**src/rtl/dmem_sequencer.sv**
```systemverilog
// Purpose: load DEPTH activations into the data memory, then replay the memory PASSES times to the MAC array.
// Latency: mem_rdaddr to out_data is 1 cycle; 1 element/cycle while out_ready stays high.
// Backpressure: load is stalled by in_valid; out_valid & !out_ready freezes out_* and suppresses reads.
// Optional: define DMEM_SEQ_TERNARY_CHECK_EN to remap -2 loads to -1 and raise a sticky err.
module dmem_sequencer #(
   parameter int DEPTH  = 256,
   parameter int AW     = 9,
   parameter int DW     = 2,
   parameter int PASSES = 10,
   parameter int PW     = 4
) (
   input  logic          clk,
   input  logic          rst,
   input  logic          start,
   input  logic          in_valid,
   input  logic [DW-1:0] in_data,
   output logic          in_ready,
   output logic          mem_we,
   output logic [AW-1:0] mem_wraddr,
   output logic [DW-1:0] mem_wrdata,
   output logic          mem_rd,
   output logic [AW-1:0] mem_rdaddr,
   input  logic [DW-1:0] mem_rddata,
   output logic          out_valid,
   input  logic          out_ready,
   output logic [DW-1:0] out_data,
   output logic          out_last,
   output logic [PW-1:0] out_pass,
   output logic          busy,
   output logic          done,
   output logic          err
);

   typedef enum logic [1:0] {S_IDLE, S_LOAD, S_STREAM, S_DRAIN} state_t;

   state_t        state_q, state_d;
   logic [AW-1:0] wr_cnt;
   logic [AW-1:0] rd_cnt;
   logic [PW-1:0] pass_cnt;
   logic          issue;
   logic          wr_last;
   logic          rd_last;
   logic          pass_last;

`ifdef DMEM_SEQ_TERNARY_CHECK_EN
   localparam logic [DW-1:0] ILLEGAL = {1'b1, {(DW-1){1'b0}}};
`endif

   assign wr_last    = (wr_cnt == AW'(DEPTH-1));
   assign rd_last    = (rd_cnt == AW'(DEPTH-1));
   assign pass_last  = (pass_cnt == PW'(PASSES-1));
   assign mem_wraddr = wr_cnt;
   assign mem_rdaddr = rd_cnt;

   // State register
   always_ff @(posedge clk) begin
      if (rst) state_q <= S_IDLE;
      else     state_q <= state_d;
   end

   // Next-state logic: one trip IDLE -> LOAD -> STREAM -> DRAIN -> IDLE per image
   always_comb begin
      state_d = state_q;
      case (state_q)
         S_IDLE:   if (start) state_d = S_LOAD;
         S_LOAD:   if (mem_we && wr_last) state_d = S_STREAM;
         S_STREAM: if (issue && rd_last && pass_last) state_d = S_DRAIN;
         S_DRAIN:  if (out_ready) state_d = S_IDLE;
         default:  state_d = S_IDLE;
      endcase
   end

   // Output logic: handshakes, memory strobes and the read-issue condition
   always_comb begin
      in_ready   = (state_q == S_LOAD);
      mem_we     = in_valid & in_ready;
      issue      = (state_q == S_STREAM) & (~out_valid | out_ready);
      mem_rd     = issue;
      busy       = (state_q != S_IDLE);
      mem_wrdata = '0;
      if (mem_we) begin
`ifdef DMEM_SEQ_TERNARY_CHECK_EN
         mem_wrdata = (in_data == ILLEGAL) ? '1 : in_data;
`else
         mem_wrdata = in_data;
`endif
      end
   end

   // Counters and the registered replay stage
   always_ff @(posedge clk) begin
      if (rst) begin
         wr_cnt    <= '0;
         rd_cnt    <= '0;
         pass_cnt  <= '0;
         out_valid <= 1'b0;
         out_data  <= '0;
         out_last  <= 1'b0;
         out_pass  <= '0;
         done      <= 1'b0;
      end else begin
         done <= 1'b0;
         case (state_q)
            S_IDLE: begin
               if (start) wr_cnt <= '0;
            end
            S_LOAD: begin
               if (mem_we) begin
                  wr_cnt <= wr_cnt + AW'(1);
                  if (wr_last) begin
                     rd_cnt   <= '0;
                     pass_cnt <= '0;
                  end
               end
            end
            S_STREAM: begin
               if (issue) begin
                  out_data  <= mem_rddata;
                  out_valid <= 1'b1;
                  out_last  <= rd_last;
                  out_pass  <= pass_cnt;
                  if (rd_last) begin
                     rd_cnt   <= '0;
                     pass_cnt <= pass_cnt + PW'(1);
                  end else begin
                     rd_cnt <= rd_cnt + AW'(1);
                  end
               end
            end
            S_DRAIN: begin
               if (out_ready) begin
                  out_valid <= 1'b0;
                  done      <= 1'b1;
               end
            end
            default: ;
         endcase
      end
   end

`ifdef DMEM_SEQ_TERNARY_CHECK_EN
   // Sticky flag for a -2 load; a fresh image (accepted start) clears it
   always_ff @(posedge clk) begin
      if (rst)                             err <= 1'b0;
      else if (state_q == S_IDLE && start) err <= 1'b0;
      else if (mem_we && in_data == ILLEGAL) err <= 1'b1;
   end
`else
   assign err = 1'b0;
`endif

endmodule
```
**config.mk**
```make
export PLATFORM = asap7
export DESIGN_NAME = dmem_sequencer
export DESIGN_NICKNAME = d
export VERILOG_FILES = /design/src/rtl/dmem_sequencer.sv
export SDC_FILE = /design/constraint.sdc
export NUM_CORES = 1
export LEC_CHECK = 0
export BUFFER_PORTS_ARGS = -buffer_cell BUFx3_ASAP7_75t_R
export CORE_MARGIN = 1
export CORE_UTILIZATION = 35
export CORNER = TC
export CTS_BUF_LIST = BUFx4_ASAP7_75t_R BUFx8_ASAP7_75t_R
export DETAILED_ROUTE_END_ITERATION = 8
export REMOVE_ABC_BUFFERS = 1
export SYNTH_ARGS = -nofsm -noshare
export SYNTH_HDL_FRONTEND = slang
export SYNTH_SLANG_ARGS = --single-unit
```
**constraint.sdc**
```tcl
# times in ps, capacitances in fF
create_clock -name clk -period 260 [get_ports clk]
set_input_delay 26 -clock clk [delete_from_list [all_inputs] [get_ports clk]]
set_output_delay 26 -clock clk [all_outputs]
set_load 5 [all_outputs]
```
==> flow_summary.json, run 1 <==
{
  "status": "finished, violations left",
  "failing_checks": "setup timing",
  "total_power_mw": 0.498,
  "m2_length_um": 215,
  "cts.sink_count": 33,
  "htree_num_levels": 2,
  "grt_overflow_total": 0,
  "start_util": 0.355,
  "timing.critical_path.mode_cell": "OR4x1_ASAP7_75t_R",
  "yosys_register_bits": 33,
  "drtPass1Iterations": 4,
  "fmax_ghz": 3.75,
  "worst_hold_path_type": "in2reg",
  "ctsLongestPathBuffers": 2,
  "die_h_um": 10.5,
  "leakage_power_of_the_design_nw": 40.8,
  "via_count": 2041,
  "power.ir.vdd_worst_uv": 3330,
  "grt_pass1_wl_um": 858,
  "cpPeakStageDelay_ps": 55,
  "postSynthCellCount": 207,
  "std_cell_rows": 31,
  "setup_viol_count_final": 1,
  "crit_path_start_kind": "register",
  "portion_of_the_post_synthesis_area_used_by_sequential_elements": 0.385,
  "final.period_utilization": 1.03,
  "initialDrtViolationCount": 35,
  "r2r_cells": 5,
  "final_max_slew_viol_count": 0,
  "setup.worst_path.end": "mem_rdaddr[3]",
  "worst_slew_margin_rel": 0.849,
  "fill_count": 412,
  "io_buffer_count": 41,
  "timing_worst_setup_path_type": "reg2reg",
  "finalWeightedCongestion": 0.518,
  "synth_top_flop_cell": "DFFHQNx1_ASAP7_75t_R",
  "m4_wirelength_um": 40,
  "synth.distinct_cells": 28,
  "numCtsBuffers": 5,
  "routed_wl_um": 515,
  "worstSetupEndpointType": "register",
  "tritoncts": "done",
  "rsz0062_at_grt": "true",
  "worst_clock_skew_ps": 4.14,
  "fp.dieW_um": 10.5,
  "drc_errors": 0,
  "growth_of_design_area_from_synthesis_to_finish_pct": 39.8,
  "critical_path_buf_inv_count": 0,
  "clk_pin_slew_worst_paths_ps": 22,
  "min_period_ps": 267,
  "rr_startpoint": "mem_wraddr[7]",
  "floorplan.io_pins": 43,
  "clock_tree.root_cell": "BUFx4_ASAP7_75t_R",
  "crit_chain": "OR4x1 > OR4x1 > AO32x2 > OR4x2 > AOI211x1",
  "first_global_vias": 1934,
  "dpl_hpwl_um": 374,
  "worst_path_max_delay_cell": "DFFHQNx1_ASAP7_75t_R",
  "ys_warn_count": 1,
  "timing.reg2reg.setup_slack_ps": -7,
  "syn-cell-area_sq_um": 25.0,
  "core_region_area_sq_um": 70.5,
  "postLayoutCoreUtil": 0.496,
  "grt_max_degree": 18,
  "crit_cells": 5,
  "nets": 298,
  "synth.avg_cell_area_sq_um": 0.121,
  "route.antenna.remaining_nets": 0,
  "power_density_nw_per_um2": 14200,
  "die_area_sq_um": 109,
  "synthArstFlopShare": 0,
  "dr_wl_m3_um": 238,
  "proportion_of_layout_cells_with_a_drive_suffix_above_1": 0.507,
  "final_number_of_hold_violating_endpoints": 0,
  "drt_wl_cell_um": 1.46,
  "cp_data_required_time_ps": 302,
  "worst_hold_path.num_cells": 3,
  "cap_viol_max_count": 0,
  "data_arrival_critical_path_ps": 309,
  "post_route_worst_setup_slack_ps": -6.64,
  "antenna_diode_count": 0,
  "tightestPinTransition_ps": 48.3,
  "timing.critical_path.max_delay_family": "simple AND/OR/NAND/NOR gates",
  "critical_path_peak_fanout": 8,
  "r2r_end": "mem_rdaddr[3]",
  "grt_util_all_layers": 0.0599,
  "crit_start": "mem_wraddr[7]",
  "routed_via_density": 5.80,
  "worstSkewPairLatency_ps": 56
}
[flip-flops by register name (all words and copies together) (netlist names)]
register	flops
done	1
mem_rdaddr	9
mem_wraddr	9
out_data	2
out_last	1
out_pass	4
out_valid	1
pass_cnt	4
state_q	2
[layout by cell type (no fill, tap or decap), types with 3 or more instances in the layout]
cell type | synthesis | layout
XNOR2x2_ASAP7_75t_R | 3 | 3
AOI21x1_ASAP7_75t_R | 8 | 8
NAND2x1_ASAP7_75t_R | 8 | 8
BUFx4_ASAP7_75t_R | 0 | 7
INVx2_ASAP7_75t_R | 1 | 3
AND3x1_ASAP7_75t_R | 8 | 8
OA21x2_ASAP7_75t_R | 10 | 10
OA211x2_ASAP7_75t_R | 15 | 15
BUFx6f_ASAP7_75t_R | 2 | 9
DFFHQNx1_ASAP7_75t_R | 33 | 33
AND2x2_ASAP7_75t_R | 8 | 7
BUFx3_ASAP7_75t_R | 4 | 76
OR2x2_ASAP7_75t_R | 8 | 8
OAI21x1_ASAP7_75t_R | 8 | 8
OR3x1_ASAP7_75t_R | 8 | 8
AO21x1_ASAP7_75t_R | 9 | 9
INVx1_ASAP7_75t_R | 39 | 36
NOR2x1_ASAP7_75t_R | 4 | 4
OR4x1_ASAP7_75t_R | 13 | 13
[how the worst min path moves through the flow]
stage	slack, ps	to	startpoint
global placement	57	pass_cnt[3]	rst
global route	0.9	done	rst
floorplan	21	mem_rdaddr[2]	rst
CTS	0.02	done	rst
detailed placement	57	pass_cnt[2]	rst
finish	0.4	done	rst
[through the flow]
stage	worst slack (ps)	cell area [sq um]	std cells	hold WS, ps	TNS (ps)
after floorplan	-74.4	23.9	194	20.7	-779
after global placement	-8.24	32.2	327	57.3	-8.24
after detailed placement	-9.84	32.2	327	56.8	-10.4
after CTS	-5.22	33.9	343	0.0222	-7.66
after global routing	-14.2	35.0	352	0.866	-30.8
final	-6.64	35.0	352	0.422	-6.64
[Yosys cell counts, drive strengths merged (2+ instances only)]
cell type,count,share of area
INV,40,0.071
DFFHQN,33,0.38
OA211,15,0.070
OR4,14,0.058
BUF,13,0.046
OA21,10,0.041
AO21,9,0.031
AND2,8,0.028
AND3,8,0.028
AOI21,8,0.037
NAND2,8,0.028
OAI21,8,0.037
OR2,8,0.028
OR3,8,0.028
NOR2,4,0.014
AO32,3,0.015
XNOR2,3,0.019
AOI211,2,0.014
[metal layers]
metal  GRT usage  part of all wire
M3         0.109              0.46
M6             0                 0
M4        0.0246             0.078
M2         0.136              0.42
M5        0.0237             0.043
M7             0                 0
[what timing repair did]
action	in CTS	in global routing
resized for setup	9	8
setup buffers	6	9
pin swaps	4	5
endpoints found under the hold margin	8	0
endpoints found under the setup margin	11	14
hold buffers	2	0
[layout make-up]
class	count	area, sq um	share of cell area
multi-input combinational	120	12.5	0.357
inverter	40	1.84	0.0525
tap	62	1.81	0.0517
sequential	33	9.62	0.275
clock inverter	1	0.0875	0.00250
tie	1	0.0437	0.00125
clock buffer	7	0.714	0.0204
timing repair buffer	88	8.37	0.239
[worst min-delay path: cells and delay by family]
family / cells / cell delay, ps
simple gates: 1 / 19
buf+inv: 2 / 26
[cells by family (layout without fill, tap and decap cells)]
| logic type | Yosys count | count (layout) | synth area share |
|---|---|---|---|
| AND/OR/NAND/NOR | 60 | 60 | 0.220 |
| AO/OA/AOI/OAI | 57 | 57 | 0.257 |
| buffers and inverters | 53 | 136 | 0.117 |
| flip-flops | 33 | 33 | 0.385 |
| XOR/XNOR | 3 | 3 | 0.0192 |
| other | 1 | 1 | 0.00175 |
[report_power, final]
| part | switching [mW] | internal (mW) | total, mW |
|---|---|---|---|
| combinational | 0.109 | 0.110 | 0.219 |
| sequential | 0.00633 | 0.170 | 0.176 |
| clock | 0.0529 | 0.0501 | 0.103 |
| total | 0.168 | 0.330 | 0.498 |
(Power assumes the default switching activity.)
==> run 2, diff against run 1 <==
HOLD_SLACK_MARGIN = 5.0   (was unset)
clock period = 311 ps   (was 260 ps; I/O delays follow)
==> run 2 against run 1 <==
  * Power is 25% lower
  * Sequential power is 16% lower
  * Largest power group is now registers
  * Combinational power is 33% lower
  * Final cell count is 9.9% lower
  * Routed wire length is 8.0% lower
  * Utilization is 5.6 points lower
  * First-iteration DRC count is 110% higher
  * Register-to-register slack better by 28 ps
  * Flip-flop and latch count stayed put
  * Critical path depth stayed put
  * Critical endpoint is now mem_rd
  * The run now ends clean
  * Worst hold slack better by 8.2 ps
  * Clock power is 25% lower
==> flow_summary.json, run 2 (synthesis results as in run 1) <==
{
  "start_util": 0.355,
  "routed_via_density": 5.96,
  "io_buffer_count": 41,
  "timing.critical_path.max_delay_family": "buffers and inverters",
  "nets": 263,
  "std_cell_rows": 31,
  "grt_util_all_layers": 0.0556,
  "via_count": 1890,
  "critical_path_buf_inv_count": 4,
  "timing_worst_setup_path_type": "reg2out",
  "grt_pass1_wl_um": 791,
  "worstSetupEndpointType": "output port",
  "cts.sink_count": 33,
  "worst_clock_skew_ps": 3.64,
  "holdCritStartpoint": "out_ready",
  "tritoncts": "done",
  "route.antenna.remaining_nets": 0,
  "m4_wirelength_um": 41,
  "fmax_ghz": 3.35,
  "m3_grt_util": 0.104,
  "r2r_end": "mem_rdaddr[3]",
  "core_region_area_sq_um": 70.5,
  "drt_wl_cell_um": 1.50,
  "final_area_sq_um": 31.0,
  "m2_length_um": 185,
  "cp_data_required_time_ps": 280,
  "first_global_vias": 1818,
  "data_arrival_critical_path_ps": 267,
  "hold_end": "done",
  "dr_wl_m3_um": 221,
  "leakage_power_of_the_design_nw": 31.7,
  "drtPass1Iterations": 3,
  "die_h_um": 10.5,
  "tightestPinTransition_ps": 106,
  "finalWeightedCongestion": 0.513,
  "cpPeakStageDelay_ps": 61,
  "worst_slew_margin_rel": 0.670,
  "crit_chain": "INVx2 > OR3x1 > BUFx3 > INVx2 > BUFx3",
  "clk_pin_slew_worst_paths_ps": 22,
  "power.ir.vdd_worst_uv": 2990,
  "numCtsBuffers": 5,
  "worstSkewPairLatency_ps": 55,
  "rr_startpoint": "mem_wraddr[7]",
  "use_m2": 0.120,
  "dp_slack_ps": 22.1,
  "die_area_sq_um": 109,
  "r2r_cells": 5,
  "growth_of_design_area_from_synthesis_to_finish_pct": 24.0,
  "grt_max_degree": 19,
  "critical_path_peak_fanout": 18,
  "dpl_hpwl_um": 362,
  "htree_num_levels": 2,
  "grt_util_m4": 0.0246,
  "cap_viol_max_count": 0,
  "worst_path_max_delay_cell": "DFFHQNx1_ASAP7_75t_R",
  "status": "completed",
  "setup_viol_count_final": 0,
  "timing.reg2reg.setup_slack_ps": 22,
  "rsz0062_at_grt": "false",
  "grt_overflow_total": 0,
  "drc_errors": 0,
  "crit_path_start_kind": "register",
  "top_usage_layer": "M2",
  "final_common_cell": "BUFx3_ASAP7_75t_R",
  "proportion_of_layout_cells_with_a_drive_suffix_above_1": 0.431,
  "ctsLongestPathBuffers": 2,
  "layout_common_cells": "52 x BUFx3_ASAP7_75t_R, 38 x INVx1_ASAP7_75t_R, 33 x DFFHQNx1_ASAP7_75t_R",
  "min_period_ps": 298,
  "worst_hold_path.num_cells": 4,
  "clock_tree.root_cell": "BUFx4_ASAP7_75t_R",
  "final.hold.worst_slack_ps": 8.66,
  "postLayoutCoreUtil": 0.440,
  "power_density_nw_per_um2": 12000,
  "floorplan.io_pins": 43,
  "final.period_utilization": 0.959,
  "antenna_diode_count": 0,
  "dpl_cell_area_sq_um": 30.1,
  "final_max_slew_viol_count": 0,
  "post_route_worst_setup_slack_ps": 12.7,
  "final_number_of_hold_violating_endpoints": 0,
  "worst_hold_path_type": "in2reg",
  "fp.dieW_um": 10.5,
  "routed_wl_um": 474,
  "initialDrtViolationCount": 75
}
==> run 2: power breakdown <==
part | leakage, nW | internal, mW | switching, mW | total, mW
clock network | 0.801 | 0.0322 | 0.0450 | 0.0773
registers | 7.25 | 0.142 | 0.00595 | 0.148
logic | 23.7 | 0.0638 | 0.0824 | 0.146
total | 31.7 | 0.238 | 0.133 | 0.371
==> run 2: final cells by class <==
cell class	count	area (sq um)
Fill cell	394	39.5
Multi-Input combinational cell	120	12.4
Sequential cell	33	9.62
Timing Repair Buffer	53	4.62
Tap cell	62	1.81
Inverter	40	1.78
Clock buffer	5	0.510
Clock inverter	3	0.204
Tie cell	1	0.0437
==> run 2: metrics by stage <==
stage                     cells  TNS [ps]  power (mW)
final                       317         0       0.371
after global routing        317         0       0.385
after CTS                   317         0       0.376
after detailed placement    307         0       0.297
after global placement      307         0       0.297
after floorplan             194     -50.5       0.257
==> run 2: timing repair <==
| item | in CTS | in global routing |
|---|---|---|
| setup endpoints to repair | 1 | 0 |
| resized for setup | 1 | 0 |
| hold buffers | 1 | 0 |
| hold endpoints to repair | 8 | 0 |
| setup buffers | 1 | 0 |
==> run 2: worst max-delay path by stage <==
| stage | from | endpoint | slack, ps | cells past startpoint |
|---|---|---|---|---|
| global placement | mem_wraddr[7] | mem_rdaddr[3] | 24 | 5 |
| finish | state_q[0] | mem_rd | 13 | 5 |
| global route | state_q[0] | mem_rd | 4 | 5 |
| floorplan | state_q[0] | mem_rdaddr[3] | -23 | 5 |
| CTS | state_q[0] | mem_rd | 14 | 5 |
| detailed placement | mem_wraddr[7] | mem_rdaddr[3] | 22 | 5 |
==> run 2: worst reg2reg max path, stage by stage, from the launching register on <==
cell	delay (ps)
DFFHQNx1_ASAP7_75t_R	63
OR4x1_ASAP7_75t_R	54
OR4x1_ASAP7_75t_R	46
AO32x2_ASAP7_75t_R	51
OR4x2_ASAP7_75t_R	49
AOI211x1_ASAP7_75t_R	15
==> run 2: metal layers <==
metal / vias to the layer above / part of all wire
M3: 87 / 0.47
M1: 792 / -
M6: 0 / 0
M4: 33 / 0.086
M5: 0 / 0.051
M2: 978 / 0.39
M7: - / 0
==> run 3, diff against run 2 <==
PLACE_DENSITY_LB_ADDON = 0.25   (was unset)
clock period = 350 ps   (was 311 ps; I/O delays follow)
==> run 3 against run 2 <==
  * Die area did not move
  * Worst hold slack improved by 5.8 ps
  * Clock power rose by 2%
  * Count of clock-buffer cells in the layout rose by 2
  * Critical endpoint unchanged
  * Highest routed layer unchanged
  * Combinational power fell by 17%
  * Non-clock buffer count fell by 8
  * Final area fell by 1.7%
  * Sequential share of layout area rose by 0.60 points
  * Flip-flop and latch count did not move
==> flow_summary.json, run 3 (synthesis results as in run 1) <==
{
  "status": "completed",
  "final_max_slew_viol_count": 0,
  "worstSetupEndpointType": "output port",
  "grt_util_all_layers": 0.0517,
  "worst_slew_margin_rel": 0.671,
  "antenna_diode_count": 0,
  "timing_worst_setup_path_type": "reg2out",
  "ctsLongestPathBuffers": 2,
  "via_count": 1835,
  "finalWeightedCongestion": 0.509,
  "clock_tree.root_cell": "BUFx4_ASAP7_75t_R",
  "drt_wl_cell_um": 1.44,
  "drtPass1Iterations": 3,
  "min_period_ps": 323,
  "critical_path_peak_fanout": 18,
  "initialDrtViolationCount": 48,
  "floorplan.io_pins": 43,
  "fill_count": 399,
  "fp.dieW_um": 10.5,
  "dpl_hpwl_um": 334,
  "die_h_um": 10.5,
  "clockPowerShare": 0.237,
  "power.switching_mw": 0.114,
  "htree_num_levels": 2,
  "start_util": 0.355,
  "switching_share": 0.342,
  "tritoncts": "done",
  "p_seq_frac": 0.402,
  "nets": 255,
  "comb_power_share": 0.361,
  "layoutNonFillerInstCount": 309,
  "crit_path_start_kind": "register",
  "postLayoutCoreUtil": 0.432,
  "fmax_ghz": 3.10,
  "layout_common_cells": "44 x BUFx3_ASAP7_75t_R, 38 x INVx1_ASAP7_75t_R, 32 x DFFHQNx1_ASAP7_75t_R",
  "cp_data_required_time_ps": 315,
  "route.antenna.remaining_nets": 0,
  "leakage_power_of_the_design_nw": 30.6,
  "setup_viol_count_final": 0,
  "proportion_of_layout_cells_with_a_drive_suffix_above_1": 0.417,
  "drc_errors": 0,
  "final.period_utilization": 0.922,
  "core_region_area_sq_um": 70.5,
  "std_cell_rows": 31,
  "area_taken_by_flip_flops_and_latches_sq_um": 9.64,
  "grt_max_degree": 19,
  "final_common_cell": "BUFx3_ASAP7_75t_R",
  "cap_viol_max_count": 0,
  "multiInputGateArea_sq_um": 12.4,
  "grt_overflow_total": 0,
  "die_area_sq_um": 109,
  "growth_of_design_area_from_synthesis_to_finish_pct": 21.9,
  "internal-power_mw": 0.220,
  "total_power_mw": 0.334,
  "routed_via_density": 5.94,
  "cts.sink_count": 33,
  "cts.repair_timing.setup_buffer_count": 0,
  "final_number_of_hold_violating_endpoints": 0,
  "data_arrival_critical_path_ps": 288,
  "dp_cells": 300,
  "grt_pass1_wl_um": 735,
  "tightestPinTransition_ps": 105,
  "worst_clock_skew_ps": 2.94,
  "worstSkewPairLatency_ps": 54,
  "clk_pin_slew_worst_paths_ps": 21,
  "rsz0062_at_grt": "false",
  "power_density_nw_per_um2": 11000,
  "power.ir.vdd_worst_uv": 2670,
  "io_buffer_count": 41,
  "first_global_vias": 1721,
  "routed_wl_um": 446,
  "fin_tns_setup_ps": 0,
  "numCtsBuffers": 5,
  "worst_hold_path_type": "in2reg"
}
[run 3: stage by stage]
stage | hold slack, ps | worst slack, ps | area (sq um)
after floorplan | 29.7 | 15.6 | 23.9
after global placement | 62.4 | 41.5 | 29.5
after detailed placement | 62.4 | 39.8 | 29.5
after CTS | 13.7 | 8.75 | 30.5
after global routing | 14.8 | 16.6 | 30.5
final | 14.4 | 27.4 | 30.5
[run 3: power groups by stage]
| stage | Clock [mW] | Sequential [mW] | Combinational [mW] |
|---|---|---|---|
| floorplan | 0 | 0.140 | 0.0880 |
| global route | 0.0844 | 0.135 | 0.126 |
| detailed placement | 0 | 0.139 | 0.121 |
| CTS | 0.0812 | 0.135 | 0.122 |
| global placement | 0 | 0.139 | 0.121 |
| finish | 0.0792 | 0.134 | 0.121 |
[run 3: path summary, 6_finish.rpt]
check / start / to / slack (ps) / cells after the start
min reg2reg: mem_wraddr[0] / mem_wraddr[0] / 62 / 1
min: out_ready / done / 14 / 4
max reg2reg: mem_wraddr[5] / mem_rdaddr[3] / 41 / 5
max: state_q[0] / mem_rd / 27 / 5
[run 3: worst max-delay path, stage by stage (launching register included)]
cell and delay [ps]:
DFFHQNx2_ASAP7_75t_R 76, INVx2_ASAP7_75t_R 23, OR3x1_ASAP7_75t_R 34, BUFx3_ASAP7_75t_R 35, INVx2_ASAP7_75t_R 29, BUFx3_ASAP7_75t_R 30
[run 3: area by class of cell]
| class | instances | share of cell area |
|---|---|---|
| Inverter | 40 | 0.0584 |
| Tie cell | 1 | 0.00144 |
| Sequential cell | 33 | 0.316 |
| Timing Repair Buffer | 45 | 0.129 |
| Clock buffer | 7 | 0.0258 |
| Tap cell | 62 | 0.0593 |
| Clock inverter | 1 | 0.00239 |
| Multi-Input combinational cell | 120 | 0.408 |
[run 3: per-layer routing]
metal / vias up / part of all wire / global-route usage / wire, um
M3: 79 / 0.46 / 0.0930 / 204
M2: 943 / 0.41 / 0.114 / 184
M1: 776 / - / - / -
M6: 0 / 0 / 0 / 0
M7: - / 0 / 0 / 0
M4: 37 / 0.065 / 0.0173 / 29
M5: 0 / 0.061 / 0.0314 / 27
[run 3: what timing repair did]
item                                   CTS  global route
hold buffers                             1             0
setup endpoints to repair                1             1
endpoints found under the hold margin    2             0
resized for setup                        1             1
